--- config.mk ---
export PLATFORM = ihp-sg13g2
export DESIGN_NAME = pe_dot_accumulator
export DESIGN_NICKNAME = d
export VERILOG_FILES = /design/src/rtl/pe_dot_accumulator.sv
export SDC_FILE = /design/constraint.sdc
export NUM_CORES = 1
export LEC_CHECK = 0
export BUFFER_PORTS_ARGS = -buffer_cell sg13g2_buf_2
export CAP_MARGIN = 30
export CORE_MARGIN = 20
export CORE_UTILIZATION = 30
export CTS_CLUSTER_SIZE = 6
export DETAILED_ROUTE_END_ITERATION = 10
export PLACE_DENSITY = 0.49
export SYNTH_ARGS = -nofsm -noshare
export SYNTH_HDL_FRONTEND = slang
export SYNTH_SLANG_ARGS = --single-unit
--- constraint.sdc ---
create_clock -name clock -period 2.06 [get_ports clock]
set_input_delay 0.206 -clock clock [delete_from_list [all_inputs] [get_ports clock]]
set_output_delay 0.206 -clock clock [all_outputs]
set_load 0.005 [all_outputs]
--- src/rtl/pe_dot_accumulator.sv ---
`default_nettype none
// ============================================================================
// Module   : pe_dot_accumulator
// Purpose  : Accumulates signed adder-tree dot results over first/last
//            delimited groups. The control sideband enters at tree input and
//            is delayed TREE_LATENCY cycles to line up with i_dot. Finished
//            sums are queued in a 2-entry buffer drained by valid/ready.
// Ports    : clock, reset           - clock, synchronous active-high reset
//            i_valid/i_first/i_last - control, sampled at tree input
//            i_dot                  - tree result, TREE_LATENCY cycles later
//            o_valid/o_data/i_ready - output handshake (buffer head)
//            o_full                 - buffer holds 2 entries
//            o_in_group             - aligned group currently open
//            o_overflow             - sticky, a finished sum was dropped
//            o_sat                  - sticky saturation flag (option only)
// Option   : PE_ACCUM_SAT_EN - saturating accumulate and the o_sat port.
// Revision : 1.0 - initial release
// ============================================================================
module pe_dot_accumulator #(
  parameter int DOT_OUTPUT_WIDTH = 24,
  parameter int ACCUM_WIDTH      = 32,
  parameter int TREE_LATENCY     = 4
) (
  input  logic                        clock,
  input  logic                        reset,
  input  logic                        i_valid,
  input  logic                        i_first,
  input  logic                        i_last,
  input  logic [DOT_OUTPUT_WIDTH-1:0] i_dot,
  output logic                        o_valid,
  output logic [ACCUM_WIDTH-1:0]      o_data,
  input  logic                        i_ready,
  output logic                        o_full,
  output logic                        o_in_group,
`ifdef PE_ACCUM_SAT_EN
  output logic                        o_sat,
`endif
  output logic                        o_overflow
);

  generate
    if (ACCUM_WIDTH < DOT_OUTPUT_WIDTH) begin : g_width_check
      $fatal(1, "ACCUM_WIDTH must be >= DOT_OUTPUT_WIDTH");
    end
    if (TREE_LATENCY < 1) begin : g_latency_check
      $fatal(1, "TREE_LATENCY must be >= 1");
    end
  endgenerate

  localparam logic [ACCUM_WIDTH-1:0] C_ACC_MAX = {1'b0, {(ACCUM_WIDTH-1){1'b1}}};
  localparam logic [ACCUM_WIDTH-1:0] C_ACC_MIN = {1'b1, {(ACCUM_WIDTH-1){1'b0}}};

  // Control delay line; first/last are masked by valid on entry so stray
  // markers never reach the accumulator.
  logic [TREE_LATENCY-1:0] r_v_dly, r_f_dly, r_l_dly;
  logic w_v_a, w_f_a, w_l_a;

  always_ff @(posedge clock) begin
    if (reset) begin
      r_v_dly <= '0;
      r_f_dly <= '0;
      r_l_dly <= '0;
    end else begin
      r_v_dly[0] <= i_valid;
      r_f_dly[0] <= i_valid & i_first;
      r_l_dly[0] <= i_valid & i_last;
      for (int i = 1; i < TREE_LATENCY; i++) begin
        r_v_dly[i] <= r_v_dly[i-1];
        r_f_dly[i] <= r_f_dly[i-1];
        r_l_dly[i] <= r_l_dly[i-1];
      end
    end
  end

  assign w_v_a = r_v_dly[TREE_LATENCY-1];
  assign w_f_a = r_f_dly[TREE_LATENCY-1];
  assign w_l_a = r_l_dly[TREE_LATENCY-1];

  // Accumulate path
  logic [ACCUM_WIDTH-1:0] r_acc;
  logic [ACCUM_WIDTH-1:0] w_dot_ext;
  logic [ACCUM_WIDTH-1:0] w_sum;
  logic [ACCUM_WIDTH-1:0] w_add;
  logic [ACCUM_WIDTH-1:0] w_acc_next;

  assign w_dot_ext = ACCUM_WIDTH'($signed(i_dot));
  assign w_sum     = r_acc + w_dot_ext;

`ifdef PE_ACCUM_SAT_EN
  // Overflow only when both operands share a sign and the result flips it.
  logic w_ovf;
  logic r_sat;
  assign w_ovf = (r_acc[ACCUM_WIDTH-1] == w_dot_ext[ACCUM_WIDTH-1]) &&
                 (w_sum[ACCUM_WIDTH-1] != r_acc[ACCUM_WIDTH-1]);
  assign w_add = w_ovf ? (r_acc[ACCUM_WIDTH-1] ? C_ACC_MIN : C_ACC_MAX) : w_sum;

  always_ff @(posedge clock) begin
    if (reset) begin
      r_sat <= 1'b0;
    end else if (w_v_a && !w_f_a && w_ovf) begin
      r_sat <= 1'b1;
    end
  end
  assign o_sat = r_sat;
`else
  assign w_add = w_sum;
`endif

  assign w_acc_next = w_f_a ? w_dot_ext : w_add;

  logic r_in_group;
  always_ff @(posedge clock) begin
    if (reset) begin
      r_acc      <= '0;
      r_in_group <= 1'b0;
    end else if (w_v_a) begin
      r_acc <= w_acc_next;
      if (w_l_a) begin
        r_in_group <= 1'b0;
      end else if (w_f_a) begin
        r_in_group <= 1'b1;
      end
    end
  end

  // Two-entry output buffer: r_head is what the consumer sees, r_tail is
  // only meaningful when r_count == 2.
  logic [ACCUM_WIDTH-1:0] r_head, r_tail;
  logic [1:0]             r_count;
  logic                   r_overflow;
  logic                   w_push, w_pop;

  assign w_push = w_v_a & w_l_a;
  assign w_pop  = (r_count != 2'd0) & i_ready;

  always_ff @(posedge clock) begin
    if (reset) begin
      r_head     <= '0;
      r_tail     <= '0;
      r_count    <= 2'd0;
      r_overflow <= 1'b0;
    end else begin
      case (r_count)
        2'd0: begin
          if (w_push) begin
            r_head  <= w_acc_next;
            r_count <= 2'd1;
          end
        end
        2'd1: begin
          if (w_push && w_pop) begin
            r_head <= w_acc_next;
          end else if (w_push) begin
            r_tail  <= w_acc_next;
            r_count <= 2'd2;
          end else if (w_pop) begin
            r_count <= 2'd0;
          end
        end
        default: begin
          if (w_push && w_pop) begin
            r_head <= r_tail;
            r_tail <= w_acc_next;
          end else if (w_pop) begin
            r_head  <= r_tail;
            r_count <= 2'd1;
          end else if (w_push) begin
            r_overflow <= 1'b1;
          end
        end
      endcase
    end
  end

  assign o_valid    = (r_count != 2'd0);
  assign o_data     = r_head;
  assign o_full     = (r_count == 2'd2);
  assign o_in_group = r_in_group;
  assign o_overflow = r_overflow;

endmodule
`default_nettype wire

==> impl_metrics.csv, run 1 <==
group,metric,value,unit
cells_and_area,drive_gt1_share,14.17,%
sta,final-max-slew-violation-count,0,
cells_and_area,fin_nets,1246,
hold_path,min_from,"reset",
cts,clock_latency,0.31,ns
floorplan,die_w,246.1,um
hold_path,hold_class,"input pin to register",
sta,hold_viol_final,0,
route,wl,28670,um
sta,setup_ws,0.02407,ns
logic_synthesis,yosysSeqAreaShare,43.05,%
worst_setup_path,crit_path_end_kind,"register",
pwr,p_total,5.128,mW
floorplan,nWellTaps,0,
pwr,power.density,317.0,mW/mm^2
logic_synthesis,yosys.area_share.simple,27.48,%
status,violations,"fanout limit",
logic_synthesis,synth_comb_area_leader,"simple AND/OR/NAND/NOR gates",
placement,globalplace.congestion,0.4954,
cells_and_area,multiInputGateArea,0.006653,sq mm
cells_and_area,seq_area,0.005503,sq mm
placement,dp_hpwl,22700,um
global_route,grt_pass1_wl,45120,um
cells_and_area,syn_to_final_growth,26.94,%
cts,cts_tree,"done",
placement,dpl_cell_area,0.01494,sq mm
sta,drv_fanout,1,
global_route,first_global_vias,6933,
floorplan,rows,53,
route,ant_nets,0,
route,dr_wl_metal3,12240,um
floorplan,die_y,246.1,um
worst_setup_path,rr_startpoint,"r_acc[17]$_SDFFE_PP0P_",
cells_and_area,filler_cell_count,2684,
cts,clkTransAtPathRegs,0.03,ns
sta,skew,0.01917,ns
status,status,"finished with violations",
logic_synthesis,syn_inst,904,
worst_setup_path,cp-startpoint,"r_acc[17]$_SDFFE_PP0P_",
route,first_iter_violations,280,
sta,holdWs,0.04268,ns
logic_synthesis,synth_xor_area_share,4.784,%
floorplan,io_pins,66,
sta,tightest_slew,0.4439,ns
route,via_count,6757,
logic_synthesis,syn-cell-area,0.01274,sq mm
logic_synthesis,ys_warn_count,1,
logic_synthesis,yosysUniqueCellTypes,33,
logic_synthesis,synth_compound_area_share,17.39,%
floorplan,floorplan.initialDensity,30.89,%
worst_setup_path,cp_data_required_time,2.25,ns
worst_setup_path,worstSetupPathType,"register to register",
global_route,grt_overflow,0,
logic_synthesis,ys.flop_type,"dfrbpq_1",
placement,portBuffers,65,
global_route,gr-usage-all-layers,6.331,%
route,wl_metal2,15720,um
flow_run,maxCapViolations,0,
sta,final-setup-viol-count,0,
cts,cts_root_buf,"buf_8",
sta,period_minus_slack,2.036,ns
pwr,p_leak,1631,nW
worst_setup_path,startpoint_type,"register",
global_route,grt_start_max_net_pins,17,
route,dr.pass1.iters,4,
logic_synthesis,muxShareOfSynthArea,0.8542,%
cells_and_area,design_area,0.01618,sq mm
sta,fmax,491.2,MHz
route,wl_per_cell,23.62,um
logic_synthesis,ys_ff_latch,112,
floorplan,dieArea,0.06057,sq mm
route,metal4_length,704,um
cts,clock_sinks,112,
worst_setup_path,path_max_fanout,8,
cells_and_area,diodes,0,
route,drc,0,
route,vias_per_cell,5.566,
worst_setup_path,cp.arrival,2.22,ns
cts,cts_buffers,17,
sta,rsz0062_at_grt,"yes",
cts,clockBufferDepth,2,
sta,finalCritPeriodShare,98.83,%
cts,cts_max_level,4,
sta,relSlewSlack,82.30,%
pwr,ir_drop,0.01452,V
placement,pre_cts_slack,-0.1355,ns
floorplan,coreArea,0.04125,sq mm
logic_synthesis,avgSynthCellArea,14.10,sq um
global_route,antenna_found_initial,0,
==> cell families (layout without fill, tap and decap cells) <==
kind of cell,Yosys count,in the layout
and+or+nand+nor,409,409
AOI/OAI and AO/OA,228,228
DFF,112,112
buffers and inverters,106,305
xor gates and xnor gates,42,42
muxes,6,6
other,1,112
==> path summary, 6_finish.rpt <==
path,end,slack (ns),cells after the start
worst max-delay path,o_data[25]$_SDFFE_PP0P_,0.02,15
worst min-delay path,o_data[28]$_SDFFE_PP0P_,0.04,2
worst max register to register,o_data[25]$_SDFFE_PP0P_,0.02,15
worst min register to register,r_v_dly[3]$_SDFF_PP0_,0.26,1
==> cells in the mapped netlist, types with 14 or more instances <==
library cell  number  share of area, %
a21o_1            14               1.4
a21oi_1           92               6.5
a221oi_1          14               1.6
and2_1            18               1.3
buf_1             68               3.9
dfrbpq_1         112                43
inv_1             26               1.1
nand2_1          102               5.8
nand3_1           22               1.6
nor2_1           124               7.1
nor2b_1           32               2.3
nor3_1            40               2.8
o21ai_1           96               6.8
xnor2_1           28               3.2
xor2_1            14               1.6
==> layout by cell type, fill, tap and decap left out, types with 14 or more instances in the layout <==
cell      Yosys  routed
nor3_1       40      33
nand3_1      22      22
tiehi         1     112
nor2_1      124     116
a21oi_2       0      14
xor2_1       14      14
dfrbpq_1    112     103
buf_1        68     156
buf_8         3      15
a221oi_1     14      14
o21ai_1      96      96
a21o_1       14      14
inv_1        26      26
buf_2         3      87
a21oi_1      92      78
nand2_1     102     101
and2_1       18      18
buf_16        0      16
nor2b_1      32      32
xnor2_1      28      28
==> sequential cells by signal, summed over array words and instances, names as in the netlist <==
signal and cells:
r_f_dly 4, o_data 32, r_acc 32, r_v_dly 4
r_l_dly 4, o_in_group 1, r_count 2, r_tail 32
o_overflow 1
==> layer usage <==
layer / up-vias / track usage [%] / share of wire [%]
Metal1: 3679 / - / -
Metal2: 2986 / 16.09 / 55
Metal3: 90 / 9.769 / 43
Metal4: 2 / 0.1715 / 2.5
Metal5: - / 0 / 0.024
==> critical path, cell delays in order, from the launching register on <==
cell and delay, ns:
dfrbpq_2 0.19, or2_1 0.10, a221oi_1 0.13, buf_2 0.12, a221oi_1 0.06, or4_1 0.23, a221oi_1 0.15, buf_1 0.13
nor3_2 0.06, buf_8 0.11, nand3_1 0.04, a21oi_1 0.09, nor4_2 0.18, buf_2 0.14, a21o_1 0.13, a21oi_2 0.06
==> area by class of cell <==
class                   count  share of cell area [%]
tie cells                 112                   5.025
inverters                  27                  0.9197
repair buffers            261                   14.28
flip-flops and latches    112                   34.02
multi-input cells         685                   41.13
clock buffers              17                   4.632
==> per-stage QoR <==
step / utilization, % / instances / setup TNS (ns)
floorplan: - / 1015 / 0
global placement: 36.21 / 1181 / -1.179
detailed placement: 36.21 / 1181 / -1.849
CTS: 38.21 / 1204 / -0.03659
global route: 39.21 / 1214 / -1.823
finish: 39.21 / 1214 / 0
==> power by group <==
group	internal, mW	total, mW	switching [mW]
Clock	1.16	1.80	0.639
Sequential	2.96	2.97	0.00738
Combinational	0.143	0.352	0.209
==> repair_timing <==
item                       in CTS  in global routing
hold endpoints to repair        0                  0
setup endpoints to repair      13                 52
pin swaps                      10                 58
hold buffers                    0                  0
setup buffers                   6                 12
resized for setup               4                 58
(Power assumes the default switching activity.)
==> run 2: changes to the inputs <==
- PLACE_DENSITY: 0.49 -> 0.47
- RECOVER_POWER: unset -> 100
- REMOVE_ABC_BUFFERS: unset -> 1
- clock period: 2.06 -> 2.6 ns (I/O delays scaled with it)
==> impl_metrics.csv, run 2 (synthesis gave the netlist of run 1 again) <==
group,metric,value,unit
worst_setup_path,cp.arrival,2.51,ns
global_route,grt_overflow,0,
worst_setup_path,cp_slowest_cell,"o21ai_1",
cells_and_area,drive_gt1_share,4.467,%
worst_setup_path,crit_chain,"xnor2_1, nor4_1, a221oi_1, o21ai_1, a221oi_1, nor3_1, buf_1, buf_1, and2_1, a21o_1, a22oi_1, o21ai_1, a21oi_1",
worst_setup_path,crit_path_end_kind,"register",
sta,finalSetupTns,0,ns
sta,skew,0.01034,ns
flow_run,maxCapViolations,0,
cts,clock_latency,0.31,ns
worst_setup_path,startpoint_type,"register",
placement,pre_cts_slack,0.1854,ns
floorplan,die_w,246.1,um
cells_and_area,syn_to_final_growth,15.43,%
sta,relSlewSlack,85.82,%
cts,cts_root_buf,"buf_8",
status,violations,"fanout limit",
route,wl,27970,um
route,dr.pass1.iters,4,
sta,hold_viol_final,0,
cts,clkTransAtPathRegs,0.03,ns
cts,postCtsSetupRepairBufs,0,
cts,clockBufferDepth,2,
placement,portBuffers,65,
sta,final-max-slew-violation-count,0,
worst_setup_path,worstSetupPathType,"register to register",
sta,final-setup-viol-count,0,
placement,post-place-cells,1080,
cts,cts_max_level,4,
cts,cts_buffers,17,
placement,dp_hpwl,21900,um
pwr,power.density,272.4,mW/mm^2
cts,clock_sinks,112,
global_route,first_global_vias,6506,
route,ant_nets,0,
cells_and_area,diodes,0,
sta,drv_fanout,1,
route,via_count,6370,
cells_and_area,final_common_cell,"nor2_1",
status,status,"finished with violations",
floorplan,io_pins,66,
hold_path,hold_class,"input pin to register",
global_route,antenna_found_initial,0,
pwr,p_total,4.007,mW
placement,globalplace.congestion,0.4940,
sta,rsz0062_at_grt,"no",
floorplan,floorplan.initialDensity,30.89,%
sta,finalCritPeriodShare,90.18,%
floorplan,coreArea,0.04125,sq mm
floorplan,die_y,246.1,um
floorplan,rows,53,
global_route,gr-usage-all-layers,6.152,%
sta,setup_ws,0.2554,ns
route,first_iter_violations,269,
sta,fmax,426.5,MHz
cells_and_area,finish.utilization,35.66,%
worst_setup_path,crit_family,"compound AO/OA/AOI/OAI gates",
pwr,p_leak,1695,nW
route,vias_per_cell,5.807,
floorplan,nWellTaps,0,
worst_setup_path,path_buf_inv,2,
cts,hold_buffers,0,
route,wl_per_cell,25.49,um
cts,cts_tree,"done",
floorplan,dieArea,0.06057,sq mm
sta,period_minus_slack,2.345,ns
cts,cts.repair.resized,0,
route,drc,0,
pwr,ir_drop,0.01037,V
cells_and_area,fin_nets,1129,
worst_setup_path,path_max_fanout,8,
cells_and_area,mostFrequentLayoutCells,"nor2_1, buf_1, dfrbpq_1, tiehi, nand2_1",
cells_and_area,stdcell_count,1097,
sta,tightest_slew,0.3556,ns
global_route,grt_start_max_net_pins,17,
worst_setup_path,slowest_delay,0.29,ns
worst_setup_path,cp_data_required_time,2.77,ns
global_route,grt_pass1_wl,43220,um
run 2: changes by cell type in the layout (fill, tap and decap cells not counted), moves of 14 or more:
cell,change
buf_2,-58
buf_8,-14
a21oi_2,-14
buf_1,-41
a21oi_1,+14
run 2: layout make-up:
class	instances	area, sq um
tie	112	812.9
timing repair buffer	144	1098
sequential	112	5487
clock buffer	17	749.3
inverter	27	148.8
multi-input combinational	685	6416
fill	2775	26540
run 2: layer usage:
layer   track usage, %  wire [um]
Metal4        0.007147        381
Metal2           14.02      14060
Metal3           10.88      13520
Metal5               0          0
run 2: where the power goes:
part | total [mW] | switching, mW | internal, mW
Clock | 1.44 | 0.519 | 0.922
Combinational | 0.210 | 0.138 | 0.0716
Sequential | 2.36 | 0.00806 | 2.35
run 2: path summary, 6_finish.rpt:
path | slack, ns | from | endpoint | cells after the start
worst max register to register | 0.26 | r_acc[12]$_SDFFE_PP0P_ | r_tail[30]$_SDFFE_PP0P_ | 13
worst min-delay path | 0.10 | i_last | r_l_dly[0]$_SDFF_PP0_ | 2
worst min register to register | 0.26 | r_v_dly[0]$_SDFF_PP0_ | r_v_dly[1]$_SDFF_PP0_ | 1
worst max-delay path | 0.26 | r_acc[12]$_SDFFE_PP0P_ | r_tail[30]$_SDFFE_PP0P_ | 13
run 2: metrics by stage:
step / area, sq um / hold WS [ns]
2_1_floorplan: 12890 / 0.2432
3_3_place_gp: 14050 / 0.2490
3_5_place_dp: 14050 / 0.2478
4_1_cts: 14800 / 0.07742
5_1_grt: 14710 / 0.05994
6_report: 14710 / 0.1036
==> run 3: changes to the inputs <==
==> constraint.sdc (replaced) <==
create_clock -name clock -period 2.6 [get_ports clock]
set_input_delay 0.52 -clock clock [delete_from_list [all_inputs] [get_ports clock]]
set_output_delay 0.52 -clock clock [all_outputs]
set_load 0.005 [all_outputs]
==> impl_metrics.csv, run 3 (synthesis gave the netlist of run 1 again) <==
group,metric,value,unit
status,status,"finished with violations",
status,violations,"fanout limit",
global_route,grt_overflow,0,
pwr,power.density,271.3,mW/mm^2
floorplan,die_w,246.1,um
worst_setup_path,worstSetupPathType,"input pin to register",
sta,hold_viol_final,0,
placement,portBuffers,65,
cts,clockBufferDepth,2,
global_route,grt_pass1_wl,43500,um
worst_setup_path,crit_family,"compound AO/OA/AOI/OAI gates",
cts,clkTransAtPathRegs,0.03,ns
cts,cts_buffers,17,
worst_setup_path,path_buf_inv,3,
floorplan,coreArea,0.04125,sq mm
cells_and_area,final_common_cell,"nor2_1",
sta,tightest_slew,0.4118,ns
route,dr.pass1.iters,4,
pwr,clock_power_share,36.0,%
pwr,sequentialPowerShare,58.8,%
cells_and_area,mostFrequentLayoutCells,"nor2_1, buf_1, dfrbpq_1, tiehi, nand2_1",
pwr,p_comb_share,5.2,%
route,ant_nets,0,
cells_and_area,filler_cell_count,2737,
placement,globalplace.congestion,0.4962,
cts,hold_buffers,0,
cells_and_area,diodes,0,
floorplan,nWellTaps,0,
cells_and_area,fin_nets,1134,
global_route,grt_use_metal3,10.70,%
worst_setup_path,startpoint_type,"input pin",
pwr,p_int,3.341,mW
global_route,grt-busiest-layer,"Metal2",
route,first_iter_violations,285,
sta,drv_fanout,1,
sta,relSlewSlack,83.58,%
route,wl,27450,um
sta,skew,0.004763,ns
worst_setup_path,cp_data_required_time,2.79,ns
worst_setup_path,cp_common_cell,"a221oi_1",
pwr,p_leak,1701,nW
floorplan,die_y,246.1,um
worst_setup_path,slowest_delay,0.23,ns
global_route,grt.metal2_usage,14.41,%
global_route,grt_start_max_net_pins,17,
global_route,grtUsagemetal4,0,%
floorplan,io_pins,66,
route,wl_per_cell,24.91,um
worst_setup_path,crit_chain,"buf_2, or2_1, a221oi_1, a221oi_1, or4_1, a221oi_1, nor3_1, buf_1, buf_1, and4_1, a221oi_1, o21ai_1, o21ai_1, and2_1",
route,drc,0,
global_route,gr-usage-all-layers,6.186,%
flow_run,maxCapViolations,0,
global_route,antenna_found_initial,0,
cts,clock_sinks,112,
worst_setup_path,cp_slowest_cell,"a221oi_1",
floorplan,floorplan.initialDensity,30.89,%
cells_and_area,syn_to_final_growth,15.76,%
floorplan,rows,53,
pwr,switching_power,0.6605,mW
floorplan,dieArea,0.06057,sq mm
cts,postCtsSetupRepairBufs,0,
sta,period_minus_slack,2.293,ns
cells_and_area,drive_gt1_share,4.265,%
sta,finalCritPeriodShare,88.20,%
cts,cts.repair.resized,0,
cts,cts_max_level,4,
sta,final-max-slew-violation-count,0,
pwr,netSwitchingFraction,16.50,%
sta,finalSetupTns,0,ns
placement,dp_hpwl,21790,um
route,vias_per_cell,5.750,
sta,rsz0062_at_grt,"no",
hold_path,hold_class,"register to register",
placement,dpl_cell_area,0.01409,sq mm
global_route,first_global_vias,6716,
sta,final-setup-viol-count,0,
cts,cts_root_buf,"buf_8",
cts,clock_latency,0.30,ns
cts,cts_tree,"done",
sta,fmax,436.1,MHz
cells_and_area,design_area,0.01475,sq mm
worst_setup_path,cp.arrival,2.48,ns
route,via_count,6337,
pwr,ir_drop,0.008455,V
worst_setup_path,crit_path_end_kind,"register",
pwr,p_total,4.003,mW
worst_setup_path,path_max_fanout,8,
==> run 3: cell types whose count changed in the layout (fill, tap and decap cells not counted) <==
cell / change
buf_2: -3
nor4_2: +1
nor4_1: -1
buf_1: +8
==> run 3: power by group through the flow <==
stage / registers, mW / clock network (mW) / logic [mW]
6_report: 2.36 / 1.44 / 0.209
2_1_floorplan: 2.38 / 0 / 0.121
5_1_grt: 2.35 / 1.54 / 0.238
3_3_place_gp: 2.38 / 0 / 0.209
3_5_place_dp: 2.38 / 0 / 0.208
4_1_cts: 2.35 / 1.47 / 0.210
==> run 3: layout make-up <==
type / instances / area, sq um / share of cell area [%]
Tie cell: 112 / 812.9 / 5.510
Clock buffer: 17 / 749.3 / 5.079
Sequential cell: 112 / 5487 / 37.19
Multi-Input combinational cell: 685 / 6427 / 43.56
Inverter: 27 / 148.8 / 1.008
Timing Repair Buffer: 149 / 1129 / 7.650
==> run 3: final timing paths <==
path                          start                 endpoint  slack, ns  cells past startpoint
min           r_f_dly[1]$_SDFF_PP0_    r_f_dly[2]$_SDFF_PP0_       0.26                      1
max                       i_dot[17]  r_tail[31]$_SDFFE_PP0P_       0.31                     14
max reg2reg  r_acc[14]$_SDFFE_PP0P_   r_acc[29]$_SDFFE_PP0P_       0.32                     14
min reg2reg   r_f_dly[1]$_SDFF_PP0_    r_f_dly[2]$_SDFF_PP0_       0.26                      1
==> run 3: metal layers <==
metal	routed length, um	vias up
Metal5	0	-
Metal3	12950	60
Metal4	296	0
Metal1	-	3437
Metal2	14200	2840
==> run 3: through the flow <==
step	utilization [%]	std cells	hold slack [ns]	worst slack (ns)
final	35.76	1102	0.2562	0.3067
after global routing	35.76	1102	0.2638	0.08918
after CTS	35.97	1102	0.2570	0.3533
after detailed placement	34.15	1085	0.2483	0.05666
after global placement	34.15	1085	0.2490	0.09914
after floorplan	-	936	0.2432	0.1151
